File: src/rtl/lfsr_voice_scheduler_pkg.sv
// Shared types, constants and pitch table for the LFSR voice scheduler.
// Keys 0..7 map to C4..C5; periods are in clock cycles before DIV_SHIFT scaling.
package lfsr_voice_pkg;

    localparam int unsigned NUM_VOICES    = 3;
    localparam int unsigned NUM_KEYS_MAX  = 8;

    typedef logic [2:0] key_idx_t;
    typedef logic [1:0] rank_t;
    typedef logic [1:0] voice_idx_t;

    localparam rank_t RANK_NEWEST = 2'd0;
    localparam rank_t RANK_OLDEST = 2'd2;

    function automatic int unsigned base_period(input key_idx_t key);
        int unsigned p;
        case (key)
            3'd0:    p = 191;
            3'd1:    p = 170;
            3'd2:    p = 152;
            3'd3:    p = 143;
            3'd4:    p = 128;
            3'd5:    p = 114;
            3'd6:    p = 101;
            default: p = 96;
        endcase
        return p;
    endfunction

    function automatic int unsigned max_base_period();
        int unsigned m;
        m = 0;
        for (int k = 0; k < NUM_KEYS_MAX; k++) begin
            if (base_period(key_idx_t'(k)) > m) m = base_period(key_idx_t'(k));
        end
        return m;
    endfunction

endpackage

File: src/rtl/lfsr_voice_scheduler_if.sv
// Key-event and voice-status bundle between the key conditioners, the scheduler
// and the LFSR voices.
interface lfsr_voice_if #(
    parameter int unsigned NUM_KEYS = 8
);
    import lfsr_voice_pkg::*;

    logic [NUM_KEYS-1:0]     key_press;
    logic [NUM_KEYS-1:0]     key_release;
    logic [NUM_VOICES-1:0]   lfsr_en;
    logic [NUM_VOICES-1:0]   voice_active;
    logic [3*NUM_VOICES-1:0] voice_key;
    logic                    steal;

    modport master (
        output key_press,
        output key_release,
        input  lfsr_en,
        input  voice_active,
        input  voice_key,
        input  steal
    );

    modport slave (
        input  key_press,
        input  key_release,
        output lfsr_en,
        output voice_active,
        output voice_key,
        output steal
    );

endinterface

File: src/rtl/lfsr_voice_scheduler_voice_divider.sv
// Per-voice pitch divider: counts 0..period-1 while active and emits a registered
// one-cycle strobe each time the count wraps.
module voice_divider #(
    parameter int unsigned DIV_W = 16
) (
    input  logic             clk,
    input  logic             reset,
    input  logic             active,
    input  logic             restart,
    input  logic             clear,
    input  logic [DIV_W-1:0] period,
    output logic             strobe
);

    logic [DIV_W-1:0] count_q, count_d;
    logic             strobe_q, strobe_d;

    always_comb begin
        count_d  = count_q;
        strobe_d = 1'b0;
        if (restart || clear || !active) begin
            count_d = '0;
        end else if (count_q == period - DIV_W'(1)) begin
            count_d  = '0;
            strobe_d = 1'b1;
        end else begin
            count_d = count_q + DIV_W'(1);
        end
    end

    always_ff @(posedge clk) begin
        if (reset) begin
            count_q  <= '0;
            strobe_q <= 1'b0;
        end else begin
            count_q  <= count_d;
            strobe_q <= strobe_d;
        end
    end

    assign strobe = strobe_q;

endmodule

File: src/rtl/lfsr_voice_scheduler.sv
// Polyphonic key-to-voice allocator: queues key events, services one per cycle,
// steals the oldest voice when full and paces each voice's LFSR at its pitch.
module lfsr_voice_scheduler
    import lfsr_voice_pkg::*;
#(
    parameter int unsigned NUM_KEYS  = 8,
    parameter int unsigned DIV_W     = 16,
    parameter int unsigned DIV_SHIFT = 8
) (
    input logic         clk,
    input logic         reset,
    lfsr_voice_if.slave bus
);

    localparam longint unsigned MaxPeriod = longint'(max_base_period()) << DIV_SHIFT;

    if (MaxPeriod >= (64'd1 << DIV_W)) begin : g_div_w_too_narrow
        $error("DIV_W cannot hold the longest scaled pitch period");
    end

    logic [NUM_KEYS-1:0] press_pend_q, press_pend_d;
    logic [NUM_KEYS-1:0] rel_pend_q, rel_pend_d;
    logic [NUM_KEYS-1:0] eff_press, eff_rel;
    logic [NUM_KEYS-1:0] press_clr, rel_clr;

    logic [NUM_VOICES-1:0]            active_q, active_d;
    key_idx_t [NUM_VOICES-1:0]        key_q, key_d;
    rank_t [NUM_VOICES-1:0]           rank_q, rank_d;
    logic                             steal_q, steal_d;
    logic [NUM_VOICES-1:0]            restart, clear, strobe;

    key_idx_t   rel_sel, press_sel;
    logic       rel_valid, press_valid, press_held, have_free;
    voice_idx_t free_sel, old_sel, tgt;

    // Pulses arriving this cycle are serviceable immediately, giving one-cycle latency.
    always_comb begin
        eff_press   = press_pend_q | bus.key_press;
        eff_rel     = rel_pend_q | bus.key_release;
        rel_valid   = |eff_rel;
        press_valid = |eff_press;
        rel_sel     = '0;
        press_sel   = '0;
        for (int k = NUM_KEYS - 1; k >= 0; k--) begin
            if (eff_rel[k])   rel_sel   = key_idx_t'(k);
            if (eff_press[k]) press_sel = key_idx_t'(k);
        end
    end

    always_comb begin
        have_free  = 1'b0;
        free_sel   = '0;
        old_sel    = '0;
        press_held = 1'b0;
        for (int v = NUM_VOICES - 1; v >= 0; v--) begin
            if (!active_q[v]) begin
                have_free = 1'b1;
                free_sel  = voice_idx_t'(v);
            end
            if (active_q[v] && rank_q[v] == RANK_OLDEST) old_sel = voice_idx_t'(v);
            if (active_q[v] && key_q[v] == press_sel)    press_held = 1'b1;
        end
        tgt = have_free ? free_sel : old_sel;
    end

    always_comb begin
        active_d  = active_q;
        key_d     = key_q;
        rank_d    = rank_q;
        steal_d   = 1'b0;
        restart   = '0;
        clear     = '0;
        press_clr = '0;
        rel_clr   = '0;
        if (rel_valid) begin
            rel_clr[rel_sel] = 1'b1;
            for (int v = 0; v < NUM_VOICES; v++) begin
                if (active_q[v] && key_q[v] == rel_sel) begin
                    active_d[v] = 1'b0;
                    clear[v]    = 1'b1;
                end
            end
        end else if (press_valid) begin
            press_clr[press_sel] = 1'b1;
            if (!press_held) begin
                steal_d = !have_free;
                // Age every younger voice; a free target ages every other active voice.
                for (int v = 0; v < NUM_VOICES; v++) begin
                    if (voice_idx_t'(v) != tgt && active_q[v] && rank_q[v] != RANK_OLDEST &&
                        (!active_q[tgt] || rank_q[v] < rank_q[tgt])) begin
                        rank_d[v] = rank_q[v] + rank_t'(1);
                    end
                end
                active_d[tgt] = 1'b1;
                key_d[tgt]    = press_sel;
                rank_d[tgt]   = RANK_NEWEST;
                restart[tgt]  = 1'b1;
            end
        end
        // A fresh pulse on a bit being retired from the queue keeps it queued.
        press_pend_d = (eff_press & ~press_clr) | (bus.key_press & press_pend_q & press_clr);
        rel_pend_d   = (eff_rel & ~rel_clr) | (bus.key_release & rel_pend_q & rel_clr);
    end

    always_ff @(posedge clk) begin
        if (reset) begin
            press_pend_q <= '0;
            rel_pend_q   <= '0;
            active_q     <= '0;
            key_q        <= '0;
            rank_q       <= '0;
            steal_q      <= 1'b0;
        end else begin
            press_pend_q <= press_pend_d;
            rel_pend_q   <= rel_pend_d;
            active_q     <= active_d;
            key_q        <= key_d;
            rank_q       <= rank_d;
            steal_q      <= steal_d;
        end
    end

    for (genvar v = 0; v < NUM_VOICES; v++) begin : g_voice
        logic [DIV_W-1:0] period;
        assign period = DIV_W'(base_period(key_q[v]) << DIV_SHIFT);

        voice_divider #(
            .DIV_W (DIV_W)
        ) u_divider (
            .clk     (clk),
            .reset   (reset),
            .active  (active_q[v]),
            .restart (restart[v]),
            .clear   (clear[v]),
            .period  (period),
            .strobe  (strobe[v])
        );
    end

    assign bus.lfsr_en      = strobe;
    assign bus.voice_active = active_q;
    assign bus.voice_key    = key_q;
    assign bus.steal        = steal_q;

endmodule

File: src/flat_wrapper.sv
// flat-port wrapper written by rule: the top's interface ports become plain ports
module lfsr_voice_scheduler_flat import lfsr_voice_pkg::*;
#(
    parameter int unsigned NUM_KEYS  = 8,
    parameter int unsigned DIV_W     = 16,
    parameter int unsigned DIV_SHIFT = 8
)
  (clk, reset, bus_key_press, bus_key_release, bus_lfsr_en, bus_voice_active, bus_voice_key, bus_steal);
  lfsr_voice_if #(.NUM_KEYS(NUM_KEYS)) bus_i ();
  input logic clk;
  input logic reset;
  input wire logic [$bits(bus_i.key_press)-1:0] bus_key_press;
  input wire logic [$bits(bus_i.key_release)-1:0] bus_key_release;
  output wire logic [$bits(bus_i.lfsr_en)-1:0] bus_lfsr_en;
  output wire logic [$bits(bus_i.voice_active)-1:0] bus_voice_active;
  output wire logic [$bits(bus_i.voice_key)-1:0] bus_voice_key;
  output wire logic [$bits(bus_i.steal)-1:0] bus_steal;
  assign bus_i.key_press = bus_key_press;
  assign bus_i.key_release = bus_key_release;
  assign bus_lfsr_en = bus_i.lfsr_en;
  assign bus_voice_active = bus_i.voice_active;
  assign bus_voice_key = bus_i.voice_key;
  assign bus_steal = bus_i.steal;
  lfsr_voice_scheduler #(.NUM_KEYS(NUM_KEYS), .DIV_W(DIV_W), .DIV_SHIFT(DIV_SHIFT)) u_core (.clk(clk), .reset(reset), .bus(bus_i));
endmodule
File: config.mk
export PLATFORM = ihp-sg13g2
export DESIGN_NAME = lfsr_voice_scheduler_flat
export DESIGN_NICKNAME = d
export VERILOG_FILES = /design/src/rtl/lfsr_voice_scheduler_pkg.sv /design/src/rtl/lfsr_voice_scheduler_if.sv /design/src/rtl/lfsr_voice_scheduler_voice_divider.sv /design/src/rtl/lfsr_voice_scheduler.sv /design/src/flat_wrapper.sv
export SDC_FILE = /design/constraint.sdc
export NUM_CORES = 1
export LEC_CHECK = 0
export ABC_AREA = 1
export BUFFER_PORTS_ARGS = -buffer_cell sg13g2_buf_2
export CAP_MARGIN = 20
export CORE_MARGIN = 25
export CORE_UTILIZATION = 55
export CTS_CLUSTER_DIAMETER = 150
export CTS_CLUSTER_SIZE = 8
export DETAILED_ROUTE_END_ITERATION = 8
export PLACE_DENSITY_LB_ADDON = 0.2
export SETUP_SLACK_MARGIN = 0.4
export SYNTH_ARGS = -nofsm -noshare
export SYNTH_HDL_FRONTEND = slang
export SYNTH_SLANG_ARGS = --single-unit
export TNS_END_PERCENT = 50
File: constraint.sdc
create_clock -name clk -period 1.64 [get_ports clk]
set_input_delay 0.164 -clock clk [delete_from_list [all_inputs] [get_ports clk]]
set_output_delay 0.164 -clock clk [all_outputs]
set_load 0.1 [all_outputs]
==> results summary, run 1 <==
The highest cell delay on the worst timing path is 0.18 ns. During tapcell insertion the tool placed 0 well taps. The via density per instance is 5.29.

The final setup violation count came out at 51. The width of the die came out at 180 um. The worst hold path terminates at u_core.press_pend_q[0]. The number of detailed-routing iterations run before antenna repair came out at 4. The library cell used most frequently in the layout, excluding fill and tap cells, is sg13g2_buf_1. The power density normalized to cell area came out at 366 mW/mm^2. The clock insertion delay at the later pin of the skew report is 0.34 ns.

For this design the total switching power over the nets is 700 uW. The HPWL after detailed placement is 12600 um. The wire length per cell after detailed routing came out at 19.1 um.

The final count of hold timing violations came to 0. The clock-pin slew of the registers on the worst-case setup and hold paths is 0.04 ns. The number of global-route vias before repair is 4703. The number of core rows came out at 34. The boundary pin count came out at 34.

The tightest min-delay check is of the in -> reg type. The first-pass GRT wire length came out at 26900 um. The pin count of the biggest net entering global routing came out at 17. The worst IR drop on VDD is 26400 uV. The number of violations of the max-capacitance limit came out at 0. The worst setup path is captured at a register.

The number of instances on the worst hold path is 3. The critical path is of the reg -> reg type. After detailed placement, the total cell area comes to 0.0107 mm^2. The depth of the worst register-to-register path is 17. For this run, the number of Yosys warnings is 1.

The kind of start point of the critical path is a register. The sequential cell area fraction in the yosys report is 45.1%. The upper clock frequency limit came out at 585 MHz. The weighted congestion reported at the end of routability-driven placement came out at 0.463. The top cell type's share of synthesized area is 45.1%. The worst reg2reg path startpoint is u_core.press_pend_q[4]. The remaining global-route overflow came out at 0. Measured along the y axis, the die boundary spans 180 um. TritonCTS built the clock tree. The final cell count without fillers came out at 900. The signal on the critical path passes through inv_1 -> nand2b_1 -> nor2b_2 -> nand2_2 -> nand2b_1 -> nand2_2 -> xnor2_1 -> nor3_2 -> nand2_2 -> nand2_2 -> nor3_2 -> buf_1 -> nand2_2 -> nand3_1 -> buf_4 -> buf_16 -> nor2_2. The internal power is 3710 uW. Of all nets on the critical path, the largest fanout is 8.

The core region is 0.0167 mm^2. The H-tree depth reported by CTS is 4. The proportion of total power due to net switching came out at 15.9%.

The part of the cycle the worst path needs is 104%. The root buffer cell chosen for the clock tree is sg13g2_buf_4. The number of max-slew violations in the final report came to 0. The start point of the worst hold path is bus_key_press[0]. The number of clock buffers added by TritonCTS is 17. The total vias in the final route came out at 4761. The capturing point of the worst reg2reg path is u_core.g_voice[0].u_divider.count_q[8]. The area of the die is 0.0325 mm^2. In the final layout, the share of cells above drive strength 1 is 24.8%. The post-synth design cell area is 0.00934 mm^2. The slack of the worst reg-to-reg path came out at -0.07 ns. Including well taps, the total number of placed cells is 838.

The analysis attributes to cell leakage a power of 0.350 uW. The average footprint of a synthesized cell is 14.2 um^2. The cell with the largest stage delay on the worst path is sg13g2_dfrbpq_1. The number of port buffers came out at 33.

The minimum setup slack after placement came out at -0.192 ns. The post-detailed-route DRC marker count is 0. After routing, the total negative slack on setup checks comes to -1.89 ns. The dominant cell type by area after synthesis is sg13g2_dfrbpq_1. The worst path arrival time is 1.93 ns. The total wire length after detailed routing is 17200 um. The layout net count came out at 906. The antenna diode count is 0.

Once detail routing completed, the nets flagged for antenna violations numbered 0. The portion of total power attributed to sequential cells is 65.1%. Per report_power, the clock group accounts for 30.8% of the total. The post-synthesis to final-layout area growth is 29.0%. The count of cell types in the netlist came out at 29. Setup repair after global routing could not meet its margin everywhere. The sink count of the clock tree came out at 86.

The fraction of power consumed by combinational cells came out at 4.1%. The clock passes through at most 2 buffers. The number of antenna violations at the first check in global routing is 0. The final setup skew came out at 0.00534 ns. The worst pin sits at a relative slew slack of 91.0%. The max-fanout violation count is 1. The area of all placed cells without fillers came out at 0.0121 mm^2.

The checks that failed: fanout limit, setup timing. Yosys attributes the largest share of cell area to sg13g2_dfrbpq_1 (45%), sg13g2_nand2_1 (8.9%), sg13g2_nor2_1 (7.1%). The required time of the critical path came out at 1.86 ns. The initial utilization of the core area, before any placement, comes to 56.1%. For this run, the share of the core covered by cells in the final layout is 72.4%. For this block, the initial DRC count from the detailed router was 303. At the pin with the least slew margin, the transition time is 0.226 ns. The global routing usage summed across all routing layers came out at 6.84%. Counting I/O delays and the setup requirement, the final critical path takes 1.71 ns. The library cells used most frequently in the layout, excluding fill and tap cells, are sg13g2_buf_1 (93), sg13g2_nand2_1 (91), sg13g2_tiehi (86). The run finished, with violations left. The worst setup margin came out at -0.0696 ns. The most frequent cell on the critical path is sg13g2_nand2_2. The register bit count reported by yosys came out at 86.

The cell count after synthesis is 660.
synthesized netlist by cell type, drive strengths merged:
cell	count
a21o	2
a21oi	33
a221oi	5
and2	3
and3	2
buf	25
dfrbpq	86
inv	65
nand2	130
nand2b	16
nand3	47
nand4	2
nor2	113
nor2b	18
nor3	29
nor4	7
o21ai	16
tiehi	1
xnor2	44
xor2	16
routing by layer:
metal / share of wire, % / GRT usage [%] / vias to the layer above / wire (um)
Metal1: - / - / 2545 / -
Metal2: 59 / 18.3 / 2088 / 10100
Metal3: 37 / 10.0 / 124 / 6350
Metal4: 4.1 / 0.0405 / 4 / 713
Metal5: 0.093 / 0 / - / 16
metrics by stage:
step                      hold slack [ns]  power (uW)
after global placement              0.262        3050
after CTS                          0.0120        4420
final                              0.0309        4410
after detailed placement            0.267        3050
after global routing              0.00402        4550
after floorplan                     0.253        2990
critical path, delay by kind of cell (launching register included):
family,cells,cell delay [ns]
buf+inv,4,0.39
simple gates,12,0.90
flops,1,0.18
xor+xnor,1,0.13
timing repair:
action                                 4_1_cts  5_1_grt
hold buffers                                 1        0
setup buffers                               11       19
setup endpoints to repair                   72       81
endpoints found under the hold margin        1        0
pin swaps                                    3       22
gates resized for setup                     19       89
worst max-delay path by stage:
| stage | start | to | slack (ns) | cells after the start |
|---|---|---|---|---|
| after floorplan | u_core.g_voice[2].u_divider.count_q[0] | u_core.g_voice[2].u_divider.count_q[15] | 0.10 | 12 |
| after global placement | bus_key_press[6] | u_core.rank_q[5] | -0.05 | 19 |
| after detailed placement | bus_key_press[6] | u_core.rank_q[1] | -0.19 | 18 |
| after CTS | u_core.press_pend_q[4] | u_core.g_voice[2].u_divider.count_q[11] | 0.008 | 16 |
| after global routing | u_core.press_pend_q[4] | u_core.g_voice[0].u_divider.count_q[8] | -0.19 | 16 |
| final | u_core.press_pend_q[4] | u_core.g_voice[0].u_divider.count_q[8] | -0.07 | 17 |
logic make-up (layout without fill, tap and decap cells):
family	Yosys count	count (layout)	share of synthesized area [%]
AO/OA/AOI/OAI	56	56	5.86
buffers and inverters	90	245	6.35
AND/OR/NAND/NOR	367	367	33.3
other	1	86	0.0777
flip-flops	86	86	45.1
XOR/XNOR	60	60	9.32
layout make-up:
| type | count | area, um^2 |
|---|---|---|
| clock inverter | 10 | 54.4 |
| fill | 803 | 4600 |
| multi-input combinational | 483 | 4820 |
| inverter | 65 | 374 |
| timing repair buffer | 149 | 1520 |
| clock buffer | 21 | 421 |
| tie | 86 | 624 |
| sequential | 86 | 4240 |
power groups by stage:
| stage | Combinational [uW] | Clock (uW) | Sequential [uW] |
|---|---|---|---|
| 3_3_place_gp | 150 | 0 | 2900 |
| 6_report | 180 | 1360 | 2870 |
| 2_1_floorplan | 96.7 | 0 | 2900 |
| 5_1_grt | 201 | 1480 | 2870 |
| 4_1_cts | 163 | 1390 | 2870 |
| 3_5_place_dp | 155 | 0 | 2900 |
sequential cells by signal, indices dropped and copies added, names as in the netlist:
signal / flops
u_core.rel_pend_q: 8
u_core.g_voice.u_divider.count_q: 48
u_core.bus.voice_active: 3
u_core.press_pend_q: 8
u_core.rank_q: 6
u_core.bus.steal: 1
u_core.bus.voice_key: 9
u_core.g_voice.u_divider.strobe: 3
Power figures use the tool's default switching activity.
==> run 2: changes to the inputs <==
CORE_UTILIZATION = 61   (was 55)
clock period = 1.7 ns   (was 1.64 ns; I/O delays follow)
==> run 2 against run 1 <==
Compared with the run above: the flow finishes with violations (fanout limit); register-to-register slack improved by 0.07 ns; maximum frequency rose by 0.66%; routed wire length rose by 2.4%; non-clock buffer count fell by 21; global-route usage rose by 0.46 points; clock power fell by 4%; combinational power barely moved; sequential power fell by 3%; die area fell by 7.2%; first-iteration DRC count fell by 14%; critical path type unchanged; critical path depth did not move; largest cell class unchanged; worst hold slack improved by 0.0074 ns.
==> results summary, run 2 (same netlist as run 1, synthesis figures left out) <==
In this run the most critical hold path is launched from reset. The tapcell count is 0. The number of instances on the worst hold path is 2. The required time of the critical path is 1.92 ns.

The die covers 0.0302 mm^2. The worst register-to-register path ends at u_core.g_voice[2].u_divider.count_q[10]. The wire length per cell after detailed routing is 20.0 um.

The post-detailed-route DRC marker count came out at 0. The total chip power is 4260 uW. The power density normalized to cell area came out at 357 mW/mm^2. For this run, global-route usage on Metal4 was measured as 0.480%. The number of nets still failing antenna checks after routing came out at 0. The width of the die is 174 um.

The total vias in the final route came out at 4743. At the worst endpoint, the arrival time is 1.92 ns. The pin count of the biggest net entering global routing came out at 17.

The remaining global-route overflow came out at 0. The die height came out at 174 um. Based on the critical path, the design can be clocked at up to 589 MHz.

After detailed placement, the design holds a cell count of 810. The largest individual stage delay along the critical path comes from the cell sg13g2_dfrbpq_1. The total of fill cells in the finished design is 591.

The highest cell delay on the worst timing path came out at 0.19 ns. The part of the cycle the worst path needs is 99.9%. The final count of hold timing violations is 0. Setup violations remaining at the end of the flow were counted as 0. After routing the design area is 0.0119 mm^2. The total CTS buffers came out at 17. The number of flip-flops under the largest register name came out at 48. The worst max-slew margin expressed relative to the limit is 91.0%.

Across the whole layout, storage elements account for 0.00424 mm^2. The worst IR drop on VDD is 6170 uV. The number of detailed-routing iterations run before antenna repair is 5. The number of max-slew violations in the final report came out at 0. In this run the clock root is driven by a sg13g2_buf_4. The number of global-route vias before repair came to 4499. In the global route stage, overall resource usage came out at 7.30%.

The library cells used most frequently in the layout, excluding fill and tap cells, are sg13g2_nand2_1 (88), sg13g2_tiehi (86), sg13g2_dfrbpq_1 (73). The max-fanout violation count came out at 1. The final cell count without fillers came out at 880. The worst path in the final design needs a cycle of 1.70 ns, including I/O delays and setup. The first global-routing pass estimated 26400 um of wire.

The post-synthesis to final-layout area growth came out at 27.6%. The clock-pin slew of the registers on the worst-case setup and hold paths is 0.04 ns. The number of port buffers came out at 33. The antenna diode count came out at 0. The flow ran to the end, but the final reports show violations.

Wires add up to 17600 um. The kind of start point of the critical path is a register. The startpoint identified for the worst register-to-register timing path is u_core.press_pend_q[5].

After global routing, the most crowded layer is Metal2. The final reports fail on fanout limit. The final setup skew is 0.00745 ns. The later pin in the worst-skew pair is clocked with a latency of 0.34 ns. The layout net count came out at 885. After floorplanning, the core was sized to cover 0.0149 mm^2.

The placed instance area came out at 0.0105 mm^2. The maximum fanout encountered on the critical timing path came out at 8. The global routing usage on Metal3 is 10.3%. The clock tree buffer depth came out at 2.

TritonCTS built the clock tree. The number of core rows came out at 32. The actual slew at the worst max-slew pin is 0.226 ns. Once the floorplan was initialized, standard cells occupied 62.9% of the core. After the first detailed-routing iteration, the DRC count stood at 262. The sink count of the clock tree came out at 86. The via density per instance is 5.39.

For the worst flop-to-flop path, the logic depth is 17. The share of the core filled with cells is 80.2%. The worst hold path terminates at u_core.rank_q[0].

The number of antenna violations at the first check in global routing was 0. The critical path starts at u_core.press_pend_q[5]. The kind of cell with the highest combined delay along the critical path is simple AND/OR/NAND/NOR gates.

Final hold analysis gives a worst-case slack of 0.0383 ns. The kind of end point of the critical path is a register. Detailed placement ended at an HPWL of 12100 um. The H-tree depth reported by CTS is 4. The fraction of layout instances using a drive strength above 1 is 27.0%. The Metal2 track demand over resource is 19.5%. The slack of the worst reg-to-reg path is 0.002 ns. The leakage power figure came out at 0.261 uW. The worst path buffer plus inverter count is 5.

The critical path class is reg -> reg. The weighted congestion reported at the end of routability-driven placement is 0.470. The critical path goes through nor2_2 -> nor2b_2 -> buf_2 -> nand2b_1 -> buf_2 -> nand3_1 -> nand3_1 -> nor2_2 -> nand3_1 -> nand2_2 -> nor3_2 -> buf_2 -> nand2_2 -> nand3_1 -> buf_2 -> buf_8 -> nor2_2.

The boundary pin count is 34. The number of violations of the max-capacitance limit is 0. The top register by number of flip-flops is u_core.g_voice.u_divider.count_q. Setup repair after global routing could not meet its margin everywhere. The multi-input logic area came out at 0.00490 mm^2. The worst hold path belongs to the class in -> reg. Leaving out fill and tap cells, the most frequent cell in the layout is sg13g2_nand2_1.
## run 2: changes by cell type in the layout (fill, tap and decap cells not counted), sizes merged
cell,before,now
buf,169,149
## run 2: layer usage
metal | wire length, um | vias up
Metal2 | 9790 | 2040
Metal4 | 1260 | 0
Metal5 | 0 | -
Metal1 | - | 2509
Metal3 | 6530 | 194
## run 2: area by class of cell
class,count,area share [%]
multi-input cells,483,41.1
repair buffers,128,10.9
clock inverters,10,0.456
clock buffers,22,3.59
inverters,65,3.21
flip-flops and latches,86,35.5
tie cells,86,5.23
## run 2: through the flow
step / setup TNS, ns / worst slack [ns]
4_1_cts: 0 / 0.0891
6_report: 0 / 0.00166
2_1_floorplan: 0 / 0.161
3_3_place_gp: 0 / 0.0482
3_5_place_dp: -0.278 / -0.0373
5_1_grt: -5.00 / -0.145
## run 2: what timing repair did
action                     in CTS  in global routing
hold buffers                    1                  0
pin swaps                      12                 22
hold endpoints to repair        1                  0
resized for setup              47                 74
setup buffers                  14                 23
setup endpoints to repair      70                 81
## run 2: worst max path at each step
stage,to,slack [ns],depth (start not counted)
6_report,u_core.g_voice[2].u_divider.count_q[10],0.002,17
4_1_cts,u_core.g_voice[2].u_divider.count_q[10],0.09,16
5_1_grt,u_core.bus.steal,-0.15,18
3_3_place_gp,u_core.bus.voice_key[3],0.05,20
3_5_place_dp,u_core.bus.voice_key[3],-0.04,20
2_1_floorplan,u_core.g_voice[2].u_divider.count_q[15],0.16,12
## run 2: where the power goes
group          switching (uW)  internal (uW)  total [uW]
clock                     551            761        1310
combinational             113           65.4         178
sequential               9.29           2760        2770
total                     673           3590        4260
==> run 3: changes to the inputs <==
CELL_PAD_IN_SITES_DETAIL_PLACEMENT = 1   (was unset)
CELL_PAD_IN_SITES_GLOBAL_PLACEMENT = 2   (was unset)
CORE_UTILIZATION = 40   (was 61)
==> run 3 against run 2 <==
Compared with the run above: the flow finishes with violations (fanout limit, setup timing); sequential power is essentially flat; critical path depth grew 2; total power grew 19%; flip-flop and latch count is the same; combinational power grew 3%; critical path type unchanged; largest cell class unchanged.
==> results summary, run 3 (same netlist as run 1, synthesis figures left out) <==
The run finished, with violations left. The checks that failed: fanout limit, setup timing. For this run, global-route usage on Metal3 was measured as 8.84%.

The number of nets still failing antenna checks after routing came out at 0. The upper clock frequency limit is 587 MHz. Leaving out fill and tap cells, the most frequent cells in the layout are sg13g2_buf_1 (118), sg13g2_nand2_1 (91), sg13g2_tiehi (86). The number of port buffers is 33. At the later pin of the worst-skew pair, clock insertion delay measures 0.30 ns. The required time of the critical path is 1.88 ns.

Routability-driven placement finished with a final weighted congestion of 0.462. The clock-pin slew of the registers on the worst-case setup and hold paths came out at 0.03 ns. The critical path class is reg -> reg. The sink count of the clock tree came out at 86.

The clock tree buffer depth is 2. The aggregate negative setup slack came out at -0.00501 ns. The boundary pin count came out at 34.

The number of core rows came out at 40. The area of the die came out at 0.0411 mm^2. The first-pass GRT wire length came out at 30800 um. The library cell used most frequently in the layout, excluding fill and tap cells, is sg13g2_buf_1. Cells with a size suffix above 1 make up 26.3% of the layout. The area occupied by registers is 0.00425 mm^2.

The number of hold buffers added after CTS was 0. The leakage power figure came out at 0.615 uW. The final setup skew is 0.00612 ns. The power density normalized to cell area is 398 mW/mm^2. The die height is 203 um. The violation count after the first detailed-routing iteration is 178.

The remaining global-route overflow came out at 0. Setup repair after global routing could not meet its margin everywhere. TritonCTS built the clock tree. Walking the worst path, the cells encountered are nor2_2 -> nand2_2 -> nand2_2 -> nand2_1 -> nand2_2 -> nand2_2 -> nand2_2 -> nand2_2 -> buf_2 -> xnor2_1 -> nor2b_2 -> nor3_2 -> buf_8 -> nand2_2 -> nand3_1 -> buf_4 -> buf_1 -> buf_1 -> nor2_1.

The filler cells instantiated in the layout total 1617. Ranked by flip-flop count, first place goes to u_core.g_voice.u_divider.count_q. The post-detailed-route DRC marker count is 0.

The number of global-route vias before repair came out at 5010. The tapcell count is 0. The kind of end point of the critical path is a register. The total vias in the final route came out at 4751.

The type of the tightest min-delay check is in -> reg. The Metal2 track demand over resource came out at 17.3%. The pin count of the biggest net entering global routing came out at 17.

The final count of hold timing violations came out at 0. The initial cell density of the core is 40.6%. The number of antenna violations at the first check in global routing is 0. The total wire length after detailed routing is 19600 um. Across the run, the number of max-cap violations was 0. The global routing stage identified its most utilized layer as Metal2. On the worst path, the slowest cell contributes a delay of 0.19 ns. The via density per instance came out at 5.10. The area growth from synthesis to layout is 36.7%. The global-route Metal4 utilization came out at 0.0211%. For this run, the post-layout net count is 936. The worst setup margin came out at -0.00501 ns. The minimum clock period after layout came out at 1.71 ns. The pre-antenna-repair detailed-routing pass consisted of 4 iterations. The worst max-slew margin expressed relative to the limit is 91.1%.

The number of flip-flops under the largest register name came out at 48. The global routing usage summed across all routing layers is 6.31%. In this run the horizontal extent of the chip is 203 um. The worst path buffer plus inverter count is 5. The final critical path takes up 100% of the cycle.

STA puts the critical path data arrival time at 1.89 ns. The slowest stage of the critical path belongs to the cell sg13g2_dfrbpq_2. The wire length per cell after detailed routing is 21.0 um. The worst setup path is launched from a register. The multi-input combinational cells in the finished layout cover a total of 0.00488 mm^2.

The kind of cell with the highest combined delay along the critical path is simple AND/OR/NAND/NOR gates. The worst IR drop on VDD is 6990 uV. The maximum fanout encountered on the critical timing path is 4. The HPWL after detailed placement is 13900 um. After layout, the design draws a total of 5090 uW. In this run the clock root is driven by a sg13g2_buf_8. The H-tree was split into 4 levels.

In this design, the critical path's most frequently occurring cell is sg13g2_nand2_2. For the pin with the worst max-slew slack, the measured transition is 0.223 ns. The max-fanout violation count came to 1.

In this run the standard cell core region covers 0.0230 mm^2. In this run, CTS created clock tree buffers numbering 17. The antenna diode count is 0. The number of max-slew violations in the final report is 0. The final setup violation count is 1.
## run 3: cell count changes in the layout (fill, tap and decap cells not counted), moves of 6 or more
cell	delta
sg13g2_dfrbpq_1	-6
sg13g2_buf_8	-18
sg13g2_buf_1	+47
sg13g2_buf_16	+21
sg13g2_dfrbpq_2	+6
## run 3: worst paths after layout
kind / from / end / slack (ns) / cells after the start
worst max-delay path: u_core.press_pend_q[6] / u_core.g_voice[2].u_divider.count_q[8] / -0.005 / 19
worst min-delay path: bus_key_release[0] / u_core.rel_pend_q[0] / 0.06 / 2
worst max register to register: u_core.press_pend_q[6] / u_core.g_voice[2].u_divider.count_q[8] / -0.005 / 19
worst min register to register: u_core.rel_pend_q[0] / u_core.rel_pend_q[0] / 0.31 / 1
## run 3: final cells by class
cell class	instances	share of cell area, %
sequential	86	33.3
inverter	65	2.95
clock buffer	22	6.15
multi-input combinational	483	38.2
clock inverter	10	0.426
tie	86	4.89
timing repair buffer	179	14.1
## run 3: where the power goes
part           switching (uW)  internal, uW  total [uW]
Sequential               8.91          2770        2770
Combinational             112          70.5         183
Clock                     670          1460        2130
Total                     791          4290        5090
## run 3: repair_timing
item,in CTS,in global routing
setup buffers,62,25
endpoints found under the setup margin,77,80
gates resized for setup,46,79
pin swaps,17,40
## run 3: routing by layer
layer | share of wire (%) | wire length (um)
Metal3 | 38 | 7370
Metal4 | 1.8 | 359
Metal2 | 61 | 11900
Metal5 | 0 | 0
## run 3: metrics by stage
stage          hold slack [ns]  worst slack, ns  std cells  utilization (%)  area (um^2)
2_1_floorplan            0.253            0.161        745                -        10100
3_3_place_gp             0.261         -0.00529        812             46.1        10600
3_5_place_dp             0.270          -0.0697        812             46.1        10600
4_1_cts                 0.0412           0.0705        906             52.5        12100
5_1_grt                 0.0474           -0.124        931             55.5        12800
6_report                0.0611         -0.00501        931             55.5        12800
